File: config.mk
export PLATFORM = asap7
export DESIGN_NAME = calc_sequencer
export DESIGN_NICKNAME = d
export VERILOG_FILES = /design/src/rtl/calc_sequencer.sv
export SDC_FILE = /design/constraint.sdc
export NUM_CORES = 1
export LEC_CHECK = 0
export BUFFER_PORTS_ARGS = -buffer_cell BUFx2_ASAP7_75t_R
export CORE_ASPECT_RATIO = 0.7
export CORE_MARGIN = 1
export CORE_UTILIZATION = 25
export CORNER = WC
export DETAILED_ROUTE_END_ITERATION = 8
export PLACE_DENSITY = 0.41
export SYNTH_ARGS = -nofsm -noshare
export SYNTH_HDL_FRONTEND = slang
export SYNTH_SLANG_ARGS = --single-unit
File: constraint.sdc
# times in ps, capacitances in fF
create_clock -name clk -period 710 [get_ports clk]
set_input_delay 142 -clock clk [delete_from_list [all_inputs] [get_ports clk]]
set_output_delay 142 -clock clk [all_outputs]
set_load 2 [all_outputs]
File: src/rtl/calc_sequencer.sv
// calc_sequencer: key-driven operand/operator/execute sequencer with ALU watchdog; define CALC_CHAIN_EN to chain results into operand A
module calc_sequencer #(
  parameter int ALU_TIMEOUT = 64,
  parameter int CNT_W       = 8
) (
  input  logic       clk,
  input  logic       reset,
  input  logic       enter,
  input  logic       clear,
  input  logic       alu_done,
  input  logic       alu_err,
  output logic       load_a,
  output logic       load_op,
  output logic       load_b,
  output logic       alu_start,
  output logic       load_result,
  output logic       chain_a,
  output logic       clear_regs,
  output logic [2:0] state,
  output logic       busy,
  output logic       error
);
  typedef enum logic [2:0] {S_A, S_OP, S_B, S_EXEC, S_WAIT, S_SHOW, S_ERR} state_t;
  localparam logic [CNT_W-1:0] LAST = CNT_W'(ALU_TIMEOUT - 1);
  state_t state_q, state_d;
  logic [CNT_W-1:0] cnt_q, cnt_d;
  logic load_a_q, load_a_d, load_op_q, load_op_d, load_b_q, load_b_d;
  logic alu_start_q, alu_start_d, load_result_q, load_result_d;
  logic chain_a_q, chain_a_d, clear_regs_q, clear_regs_d;
  logic busy_q, busy_d, error_q, error_d;
  // next state and next strobes; clear overrides everything, code 7 falls back to S_A
  always_comb begin
    state_d       = state_q;
    cnt_d         = cnt_q;
    load_a_d      = 1'b0;
    load_op_d     = 1'b0;
    load_b_d      = 1'b0;
    alu_start_d   = 1'b0;
    load_result_d = 1'b0;
    chain_a_d     = 1'b0;
    clear_regs_d  = 1'b0;
    case (state_q)
      S_A:    if (enter) begin load_a_d = 1'b1; state_d = S_OP; end
      S_OP:   if (enter) begin load_op_d = 1'b1; state_d = S_B; end
      S_B:    if (enter) begin load_b_d = 1'b1; state_d = S_EXEC; end
      S_EXEC: begin alu_start_d = 1'b1; state_d = S_WAIT; cnt_d = '0; end
      S_WAIT: begin
        cnt_d = cnt_q + 1'b1;
        if (alu_done) begin
          load_result_d = !alu_err;
          state_d       = alu_err ? S_ERR : S_SHOW;
        end else if (cnt_q == LAST) state_d = S_ERR;
      end
`ifdef CALC_CHAIN_EN
      S_SHOW: if (enter) begin chain_a_d = 1'b1; state_d = S_OP; end
`else
      S_SHOW: if (enter) begin clear_regs_d = 1'b1; state_d = S_A; end
`endif
      S_ERR:  state_d = S_ERR;
      default: state_d = S_A;
    endcase
    if (clear) begin
      {load_a_d, load_op_d, load_b_d, alu_start_d, load_result_d, chain_a_d} = '0;
      clear_regs_d = 1'b1;
      state_d      = S_A;
      cnt_d        = '0;
    end
    busy_d  = (state_d == S_EXEC) || (state_d == S_WAIT);
    error_d = state_d == S_ERR;
  end
  // registered state, counter and outputs; reset yields idle S_A with no strobes
  always_ff @(posedge clk) begin
    if (reset) begin
      state_q       <= S_A;
      cnt_q         <= '0;
      load_a_q      <= 1'b0;
      load_op_q     <= 1'b0;
      load_b_q      <= 1'b0;
      alu_start_q   <= 1'b0;
      load_result_q <= 1'b0;
      chain_a_q     <= 1'b0;
      clear_regs_q  <= 1'b0;
      busy_q        <= 1'b0;
      error_q       <= 1'b0;
    end else begin
      state_q       <= state_d;
      cnt_q         <= cnt_d;
      load_a_q      <= load_a_d;
      load_op_q     <= load_op_d;
      load_b_q      <= load_b_d;
      alu_start_q   <= alu_start_d;
      load_result_q <= load_result_d;
      chain_a_q     <= chain_a_d;
      clear_regs_q  <= clear_regs_d;
      busy_q        <= busy_d;
      error_q       <= error_d;
    end
  end
  assign load_a      = load_a_q;
  assign load_op     = load_op_q;
  assign load_b      = load_b_q;
  assign alu_start   = alu_start_q;
  assign load_result = load_result_q;
  assign chain_a     = chain_a_q;
  assign clear_regs  = clear_regs_q;
  assign state       = state_q;
  assign busy        = busy_q;
  assign error       = error_q;
endmodule

==> reports/results.ini, run 1 <==
[status]
status = finished, final reports clean

[sta]
setup_violations = 0
period_minus_slack_ps = 427
finalCritPeriodShare_pct = 60.1
setup-tns-final_ps = 0
fmax_mhz = 2340
rsz0062_at_grt = no
hold_viol = 0
slew_violations = 0
clock_skew_ps = 5.44
worst_pin_slew_ps = 142
hold_ws_ps = 102
relSlewSlack_pct = 55.6

[grt]
grt_pass1_wl_um = 416
grt_pass1_vias = 926
grt.total_usage_pct = 3.64
grt_max_degree = 14
overflow = 0

[clock_network]
insertion_delay_ps = 68
clockBufferDepth = 2
clkTransAtPathRegs_ps = 51
cts_tree = built
cts_post_setup_buffers_inserted = 0
clock-sinks = 19
htree_num_levels = 1
cts_resized = 0
hold_buffers = 0
cts_root_buffer = BUFx2
cts_buffers = 3

[logic_synthesis]
synth_top_cell_by_area = DFFHQNx1
yosys_warnings = 1
yosysTopAreaCellShare_pct = 39.0
ys_ff_latch = 19
netlist_instances = 114
avgSynthCellArea_um2 = 0.125
async_flop_share_pct = 0
netlist_area_um2 = 14.2
synthTopCellsByArea = DFFHQNx1 39%, INVx1 6.5%, OA21x2 5.0%, AND2x2 3.7%, OR3x1 3.7%
ys_types = 29
syn_nets = 120
ys_seq_area_share_pct = 39.0
synth_top_flop_cell = DFFHQNx1

[setup_path]
path_buf_inv = 2
cp.required_ps = 568
worstSetupPathType = flip-flop to output pin
cp-start-kind = flip-flop
r2r_slack_ps = 316
critPathCaptureType = output pin
path_max_fanout = 9
slowest_delay_ps = 141
critPathTopFamily = flip-flops
crit_path_cell_trace = INVx5 > BUFx2
cp.arrival_ps = 285
slowest_stage = DFFHQNx1

[final_layout]
fin_cells = 174
register_area_um2 = 5.54
area_delta_synth_final_pct = 15.4
fillers = 278
layout-drive-gt1-share_pct = 35.9
multi_input_area_um2 = 6.81
fin_nets = 135
diodes = 0

[place]
numPortBuffers = 16
dp.cells = 170
hpwl_um = 198
routabilityCongestion = 0.502

[floorplanning]
die_h_um = 8.31
start_util_pct = 25.5
core_area_um2 = 55.7
die_area_um2 = 91.5
rows = 23
ios = 18
fp.dieW_um = 11.0

[job]
maxCapViolCount = 0

[drt]
via_per_inst = 5.53
wl_per_cell_um = 1.48
firstDrtPassIters = 2
drt_iter0_markers = 9
wl_um = 258
drc = 0
dr_total_vias = 963
ant_nets = 0

[pwr]
p_leak_nw = 211
ir_worst_vdd_mv = 0.860
p_per_area_nw_per_um2 = 2470

[hold_path]
holdCritPathClass = primary input to flip-flop

per-stage QoR:
stage	utilization (%)	setup slack (ps)	total power [mW]	area (µm²)
2_1_floorplan	-	350	0.0287	14.2
3_3_place_gp	28.9	311	0.0295	16.1
3_5_place_dp	28.9	309	0.0295	16.1
4_1_cts	29.5	280	0.0409	16.4
5_1_grt	29.5	267	0.0418	16.4
6_report	29.5	283	0.0405	16.4
final timing paths:
kind / start / end / cells past startpoint
worst min register to register: cnt_q[7] / cnt_q[7] / 2
worst max-delay path: state[0] / state[0] / 2
worst max register to register: state[0] / cnt_q[6] / 5
worst min-delay path: reset / clear_regs / 3
cell type report:
class	count	area share, %
multi-input cells	64	41.5
repair buffers	16	7.11
tie cells	1	0.267
clock buffers	4	1.78
inverters	24	7.38
flip-flops and latches	19	33.8
well taps	46	8.18
state kept, by name, summed over array words and instances (netlist names):
name         flops
load_op          1
clear_regs       1
cnt_q            8
load_result      1
load_b           1
busy             1
load_a           1
error            1
state            3
alu_start        1
routing by layer:
| layer | wire (µm) | global-route usage [%] |
|---|---|---|
| M2 | 122 | 8.65 |
| M3 | 105 | 6.14 |
| M4 | 15 | 1.62 |
| M5 | 15 | 1.47 |
| M6 | 0 | 0 |
| M7 | 0 | 0 |
report_power, final:
group / switching [mW] / total (mW) / internal [mW]
logic: 0.00164 / 0.00308 / 0.00128
registers: 0.000294 / 0.0253 / 0.0250
clock network: 0.00769 / 0.0122 / 0.00447
total: 0.00962 / 0.0405 / 0.0307
cells by family (layout without fill, tap and decap cells):
group	count (synthesis)	count (layout)	share of synthesized area (%)
compound gates	22	22	18.2
xor+xnor	1	1	1.23
buf+inv	30	44	12.8
flops	19	19	39.0
other cells	1	1	0.308
simple gates	41	41	28.5
layout by cell type, fill, tap and decap left out, types with 2 or more instances in the layout:
cell      netlist  layout
BUFx2           2      20
NAND2x1         4       4
OR4x1           3       3
OR3x1           6       6
INVx5           2       2
AND5x1          4       4
DFFHQNx1       19      19
AND2x2          6       6
AND4x1          4       4
OR2x2           2       2
AND3x4          2       2
OA21x2          7       7
INVx1          21      21
NOR2x1          4       4
AO21x1          5       5
AND3x1          5       5
AOI21x1         2       2
OA211x2         2       2
OAI21x1         2       2
cell usage after synthesis, types with 3 or more instances:
library cell and n:
NAND2x1 4, DFFHQNx1 19, NOR2x1 4, AND2x2 6, OA21x2 7, AND5x1 4
OR4x1 3, INVx1 21, AO21x1 5, AND4x1 4, OR3x1 6, AND3x1 5
worst register-to-register path, stage delays in order, from the launching register on:
cell	delay, ps
DFFHQNx1	141
INVx5	34
OR3x1	67
OR4x1	71
XNOR2x1	20
AND3x2	42
(Power assumes the default switching activity.)
==> inputs of run 2 (changes only) <==
ABC_AREA = 1   (was default)
PLACE_DENSITY = 0.42   (was 0.41)
clock period = 390 ps   (was 710 ps; I/O delays follow)
==> run 2 against run 1 <==
Net effect:
- utilization is 1.6 points higher
- routed wire length is 5.4% higher
- critical endpoint is now cnt_q[3]
- non-clock buffer count is 5 higher
- clock power is 82% higher
- count of clock-buffer cells in the layout stayed put
- via count is 4.6% higher
- sequential power is 81% higher
- final area is 8.4% higher
- flip-flop and latch count stayed put
- hold slack worse by 84 ps
- clock skew is 1.0 ps higher
==> reports/results.ini, run 2 <==
[status]
status = finished, final reports clean  ; unchanged

[final_layout]
final_common_cell = BUFx2  ; was INVx1
layout-drive-gt1-share_pct = 31.1  ; was 35.9%
multi_input_area_um2 = 7.60  ; was 6.81 µm²
register_area_um2 = 5.55  ; was 5.54 µm²
fin_nets = 155  ; was 135
fillers = 302  ; was 278
final_cell_mix = 24 x BUFx2, 23 x INVx1, 18 x DFFHQNx1  ; was 21 x INVx1, 20 x BUFx2, 19 x DFFHQNx1
final_core_util_pct = 31.0  ; was 29.5%
top_register = cnt_q  ; unchanged
fin_cells = 194  ; was 174
largest_reg_flops = 8  ; unchanged
diodes = 0  ; unchanged
area_delta_synth_final_pct = 17.2  ; was 15.4%
postLayoutCellArea_um2 = 17.8  ; was 16.4 µm²

[setup_path]
cp-start-kind = flip-flop  ; unchanged
path_max_fanout = 9  ; unchanged
crit_path_cell_trace = INVx5 > AND3x1 > INVx2 > NOR2x1 > OR3x1 > AND3x1  ; was INVx5 > BUFx2
reg2reg_depth = 6  ; was 5
worstSetupPathType = flip-flop to flip-flop  ; was flip-flop to output pin
r2r_slack_ps = 24  ; was 316 ps
path_buf_inv = 2  ; unchanged
worstReg2RegEnd = cnt_q[3]  ; was cnt_q[6]
path_common_cell = AND3x1
cp.required_ps = 444  ; was 568 ps
slowest_stage = DFFHQNx2  ; was DFFHQNx1
critPathCaptureType = flip-flop  ; was output pin
cp.arrival_ps = 419  ; was 285 ps
slowest_delay_ps = 136  ; was 141 ps
critPathTopFamily = simple AND/OR/NAND/NOR gates  ; was flip-flops
r2r_start = state[2]  ; was state[0]

[sta]
fmax_mhz = 2740
slew_violations = 0  ; unchanged
relSlewSlack_pct = 64.9  ; was 55.6%
hold_viol = 0  ; unchanged
setup-tns-final_ps = 0  ; unchanged
clock_skew_ps = 6.44  ; was 5.44 ps
worst_pin_slew_ps = 112  ; was 142 ps
rsz0062_at_grt = no  ; unchanged
period_minus_slack_ps = 366
setup_violations = 0  ; unchanged
finalCritPeriodShare_pct = 93.7

[logic_synthesis]
synth_xor_xnor_area_share_pct = 0  ; was 1.23%
synthAdderAreaFrac_pct = 0  ; unchanged
avgSynthCellArea_um2 = 0.119  ; was 0.125 µm²
netlist_area_um2 = 15.2  ; was 14.2 µm²
async_flop_share_pct = 0  ; unchanged
netlist_instances = 128  ; was 114
yosysMostFrequentCell = INVx1  ; unchanged
synth_compound_area_share_pct = 16.6  ; was 18.2%
yosys_warnings = 1  ; unchanged
synth_top_flop_cell = DFFHQNx1  ; unchanged
ys_top_cells_by_count = 23 x INVx1, 19 x DFFHQNx1, 15 x NOR2x1  ; was 21 x INVx1, 19 x DFFHQNx1, 7 x OA21x2
synth_top_cell_by_area = DFFHQNx1  ; unchanged
syn_nets = 134  ; was 120
synth_comb_area_leader = simple AND/OR/NAND/NOR gates  ; unchanged
ys_seq_area_share_pct = 36.5  ; was 39.0%
synthSimpleGateAreaFrac_pct = 33.4  ; was 28.5%
synthTopCellsByArea = DFFHQNx1 37%, NOR2x1 8.6%, INVx1 6.6%, NAND2x1 6.3%, AOI21x1 4.6%  ; was DFFHQNx1 39%, INVx1 6.5%, OA21x2 5.0%, AND2x2 3.7%, OR3x1 3.7%
yosysTopAreaCellShare_pct = 36.5  ; was 39.0%
ys_types = 28  ; was 29
ys_ff_latch = 19  ; unchanged

[drt]
ant_nets = 0  ; unchanged
drt_iter0_markers = 8  ; was 9
wl_um = 272  ; was 258 µm
drt-m2-wl_um = 143  ; was 122 µm
wl_m4_um = 18  ; was 15 µm
firstDrtPassIters = 2  ; unchanged
via_per_inst = 5.19  ; was 5.53
drc = 0  ; unchanged
wl_per_cell_um = 1.40  ; was 1.48 µm
dr_total_vias = 1007  ; was 963
m3WireLength_um = 103  ; was 105 µm

[job]
maxCapViolCount = 0  ; unchanged

[clock_network]
clkTransAtPathRegs_ps = 53  ; was 51 ps
cts_post_setup_buffers_inserted = 0  ; unchanged
insertion_delay_ps = 68  ; about the same
htree_num_levels = 1  ; unchanged
cts_buffers = 3  ; unchanged
clock-sinks = 19  ; unchanged
cts_resized = 0  ; unchanged
cts_tree = built  ; unchanged
clockBufferDepth = 2  ; unchanged
hold_buffers = 0  ; unchanged
cts_root_buffer = BUFx2  ; unchanged

[floorplanning]
fp.dieW_um = 11.3  ; was 11.0 µm
rows = 23  ; unchanged
core_area_um2 = 57.3  ; was 55.7 µm²
die_h_um = 8.52  ; was 8.31 µm
ios = 18  ; unchanged
start_util_pct = 26.5  ; was 25.5%
die_area_um2 = 96.4  ; was 91.5 µm²

[place]
post_dp_cell_area_um2 = 17.5  ; was 16.1 µm²
dp.cells = 190  ; was 170
routabilityCongestion = 0.497  ; was 0.502
hpwl_um = 229  ; was 198 µm
numPortBuffers = 16  ; unchanged

[pwr]
p_leak_nw = 225  ; was 211 nW
swShare_pct = 24.8  ; was 23.7%
ir_worst_vdd_mv = 1.60  ; was 0.860 mV
p_per_area_nw_per_um2 = 4230  ; was 2470 nW/µm²
intPower_uw = 56.4  ; was 30.7 µW
switchingPower_uw = 18.7  ; was 9.62 µW
power_frac_comb_pct = 9.5  ; was 7.6%
pwr-share-seq_pct = 61.0  ; was 62.4%
clock_power_share_pct = 29.5  ; was 30.0%

[grt]
grt_pass1_wl_um = 457  ; was 416 µm
grt_pass1_vias = 952  ; was 926
grt_max_degree = 11  ; was 14
overflow = 0  ; unchanged
grt.total_usage_pct = 3.88  ; was 3.64%

[hold_path]
hold_end = clear_regs  ; unchanged
min_from = reset  ; unchanged
holdCritPathClass = primary input to flip-flop  ; unchanged
holdPathStages = 2  ; was 3

==> run 2: power by group through the flow <==
stage,combinational [mW],clock (mW),sequential [mW]
5_1_grt,0.00767,0.0242,0.0460
3_5_place_dp,0.00723,0,0.0479
2_1_floorplan,0.00534,0,0.0477
3_3_place_gp,0.00725,0,0.0479
6_report,0.00716,0.0222,0.0459
4_1_cts,0.00725,0.0230,0.0459
==> run 2: cell type report <==
type,count,area share (%)
Inverter,28,7.95
Sequential cell,19,31.2
Multi-Input combinational cell,75,42.7
Timing Repair Buffer,21,8.69
Clock buffer,4,1.64
Tie cell,1,0.246
Tap cell,46,7.54
==> run 2: how the worst max path moves through the flow <==
stage	from	endpoint	slack (ps)	depth (start not counted)
floorplan	cnt_q[0]	cnt_q[7]	56	7
global placement	state[2]	cnt_q[3]	25	6
detailed placement	state[2]	cnt_q[7]	18	6
CTS	state[2]	cnt_q[7]	8	6
global route	state[2]	cnt_q[3]	9	6
finish	state[2]	cnt_q[3]	24	6
==> run 2: metal layers <==
metal	global-route usage (%)	share of wire, %	vias to the layer above
M7	0	0	-
M6	0	0	0
M5	0.691	2.2	0
M4	1.92	6.6	10
M3	5.91	38	37
M2	10.5	53	521
M1	-	-	439
==> run 2: cell families after synthesis <==
logic type	Yosys count
buffers and inverters	33
and+or+nand+nor	53
DFF	19
other	1
AOI/OAI and AO/OA	22
==> run 2: stage by stage <==
stage                     hold slack, ps  setup slack, ps  total power, mW
after floorplan                     69.3             56.2           0.0531
after global placement               100             24.8           0.0552
after detailed placement            99.9             18.0           0.0552
after CTS                           16.8             8.30           0.0761
after global routing                13.3             9.44           0.0778
final                               18.4             24.5           0.0753
==> inputs of run 3 (changes only) <==
ABC_AREA = default   (was 1)
==> run 3 against run 2 <==
Net effect:
- first-iteration DRC count rose by 110%
- sequential share of layout area rose by 1.6 points
- final area fell by 5.0%
- critical path depth fell by 1
==> reports/results.ini, run 3 (synthesized netlist as in run 1, its figures left out) <==
[clock_network]
cts_resized = 0  ; unchanged
cts_post_setup_buffers_inserted = 0  ; unchanged
cts_tree = built  ; unchanged
insertion_delay_ps = 70  ; was 68 ps
htree_num_levels = 1  ; unchanged
clock-sinks = 19  ; unchanged
clkTransAtPathRegs_ps = 55  ; was 53 ps
cts_root_buffer = BUFx2  ; unchanged
clockBufferDepth = 2  ; unchanged
cts_buffers = 3  ; unchanged
hold_buffers = 0  ; unchanged

[place]
numPortBuffers = 16  ; unchanged
hpwl_um = 191  ; was 229 µm
routabilityCongestion = 0.510  ; was 0.497

[drt]
drt-m2-wl_um = 113  ; was 143 µm
top_layer = M5  ; unchanged
drc = 0  ; unchanged
ant_nets = 0  ; unchanged
dr_total_vias = 961  ; was 1007
wl_m4_um = 18  ; unchanged
wl_per_cell_um = 1.38  ; was 1.40 µm
firstDrtPassIters = 2  ; unchanged
wl_um = 247  ; was 272 µm
m3WireLength_um = 99  ; was 103 µm
via_per_inst = 5.37  ; was 5.19
drt_iter0_markers = 17  ; was 8

[pwr]
p_total_uw = 80.7  ; was 75.3 µW
swShare_pct = 22.2  ; was 24.8%
ir_worst_vdd_mv = 1.65  ; was 1.60 mV
p_per_area_nw_per_um2 = 4770  ; was 4230 nW/µm²
switchingPower_uw = 17.9  ; was 18.7 µW
pwr-share-seq_pct = 56.8  ; was 61.0%
intPower_uw = 62.6  ; was 56.4 µW
p_leak_nw = 222  ; was 225 nW
power_frac_comb_pct = 7.4  ; was 9.5%
clock_power_share_pct = 35.8  ; was 29.5%

[final_layout]
fin_nets = 140  ; was 155
top_register = cnt_q  ; unchanged
final_cell_mix = 24 x BUFx2, 21 x INVx1, 19 x DFFHQNx1  ; was 24 x BUFx2, 23 x INVx1, 18 x DFFHQNx1
multi_input_area_um2 = 6.81  ; was 7.60 µm²
largest_reg_flops = 8  ; unchanged
register_area_um2 = 5.54  ; was 5.55 µm²
final_common_cell = BUFx2  ; unchanged
area_delta_synth_final_pct = 18.9  ; was 17.2%
fillers = 268  ; was 302
diodes = 0  ; unchanged
layout-drive-gt1-share_pct = 38.3  ; was 31.1%

[sta]
relSlewSlack_pct = 64.7  ; was 64.9%
rsz0062_at_grt = no  ; unchanged
period_minus_slack_ps = 372  ; was 366 ps
setup_violations = 0  ; unchanged
clock_skew_ps = 8.10  ; was 6.44 ps
hold_ws_ps = 33.6  ; was 18.4 ps
setup-tns-final_ps = 0  ; unchanged
fmax_mhz = 2690  ; was 2740 MHz
slew_violations = 0  ; unchanged
worst_pin_slew_ps = 113  ; was 112 ps
hold_viol = 0  ; unchanged
finalCritPeriodShare_pct = 95.3  ; was 93.7%

[setup_path]
worstReg2RegEnd = cnt_q[6]  ; was cnt_q[3]
critPathCaptureType = flip-flop  ; unchanged
cp.arrival_ps = 419  ; about the same
path_max_fanout = 8  ; was 9
r2r_start = state[1]  ; was state[2]
cp-start-kind = flip-flop  ; unchanged
worstSetupPathType = flip-flop to flip-flop  ; unchanged
reg2reg_depth = 5  ; was 6
crit_end = cnt_q[6]  ; was cnt_q[3]
cp-startpoint = state[1]  ; was state[2]
cp.required_ps = 438  ; was 444 ps
r2r_slack_ps = 18  ; was 24 ps

[floorplanning]
core_area_um2 = 55.7  ; was 57.3 µm²
ios = 18  ; unchanged
start_util_pct = 25.5  ; was 26.5%
rows = 23  ; unchanged
die_h_um = 8.31  ; was 8.52 µm
fp.dieW_um = 11.0  ; was 11.3 µm
die_area_um2 = 91.5  ; was 96.4 µm²

[grt]
overflow = 0  ; unchanged
grt.total_usage_pct = 3.55  ; was 3.88%
grt_pass1_vias = 884  ; was 952
grt_pass1_wl_um = 408  ; was 457 µm
grt_max_degree = 13  ; was 11

[hold_path]
holdCritPathClass = primary input to flip-flop  ; unchanged

[job]
maxCapViolCount = 0  ; unchanged

[status]
status = finished, final reports clean  ; unchanged

run 3: critical path, stage by stage, from the launching register on:
cell and delay, ps:
DFFHQNx1 132, INVx4 32, OR3x1 54, OR4x1 66, XNOR2x1 20, AND3x2 42
run 3: how the worst min path moves through the flow:
stage | start | to | slack, ps | depth (start not counted)
after floorplan | alu_done | load_result | 82 | 1
after global placement | cnt_q[7] | cnt_q[7] | 110 | 2
after detailed placement | cnt_q[7] | cnt_q[7] | 109 | 2
after CTS | reset | clear_regs | 31 | 3
after global routing | alu_done | load_result | 30 | 2
final | reset | clear_regs | 34 | 3
run 3: metrics by stage:
stage	std cells	utilization [%]	cell area, µm²	setup slack [ps]
detailed placement	175	29.6	16.5	31.4
floorplan	114	-	14.2	30.4
global placement	175	29.6	16.5	35.9
CTS	179	30.4	16.9	19.7
finish	179	30.4	16.9	18.4
global route	179	30.4	16.9	8.16
run 3: final cells by class:
type                    count  area share (%)
flip-flops and latches     19            32.8
well taps                  46            7.94
clock buffers               4            2.50
tie cells                   1           0.259
multi-input cells          64            40.3
inverters                  24            7.16
repair buffers             21            9.06
run 3: per-layer routing:
metal	global-route usage [%]	up-vias
M7	0	-
M6	0	0
M5	1.47	0
M4	1.58	13
M3	5.65	55
M2	8.82	480
M1	-	413
run 3: power by group through the flow:
| stage | clock, mW | sequential (mW) | combinational (mW) |
|---|---|---|---|
| after floorplan | 0 | 0.0477 | 0.00434 |
| after global placement | 0 | 0.0478 | 0.00607 |
| after detailed placement | 0 | 0.0478 | 0.00595 |
| after CTS | 0.0300 | 0.0458 | 0.00597 |
| after global routing | 0.0310 | 0.0459 | 0.00628 |
| final | 0.0289 | 0.0458 | 0.00595 |
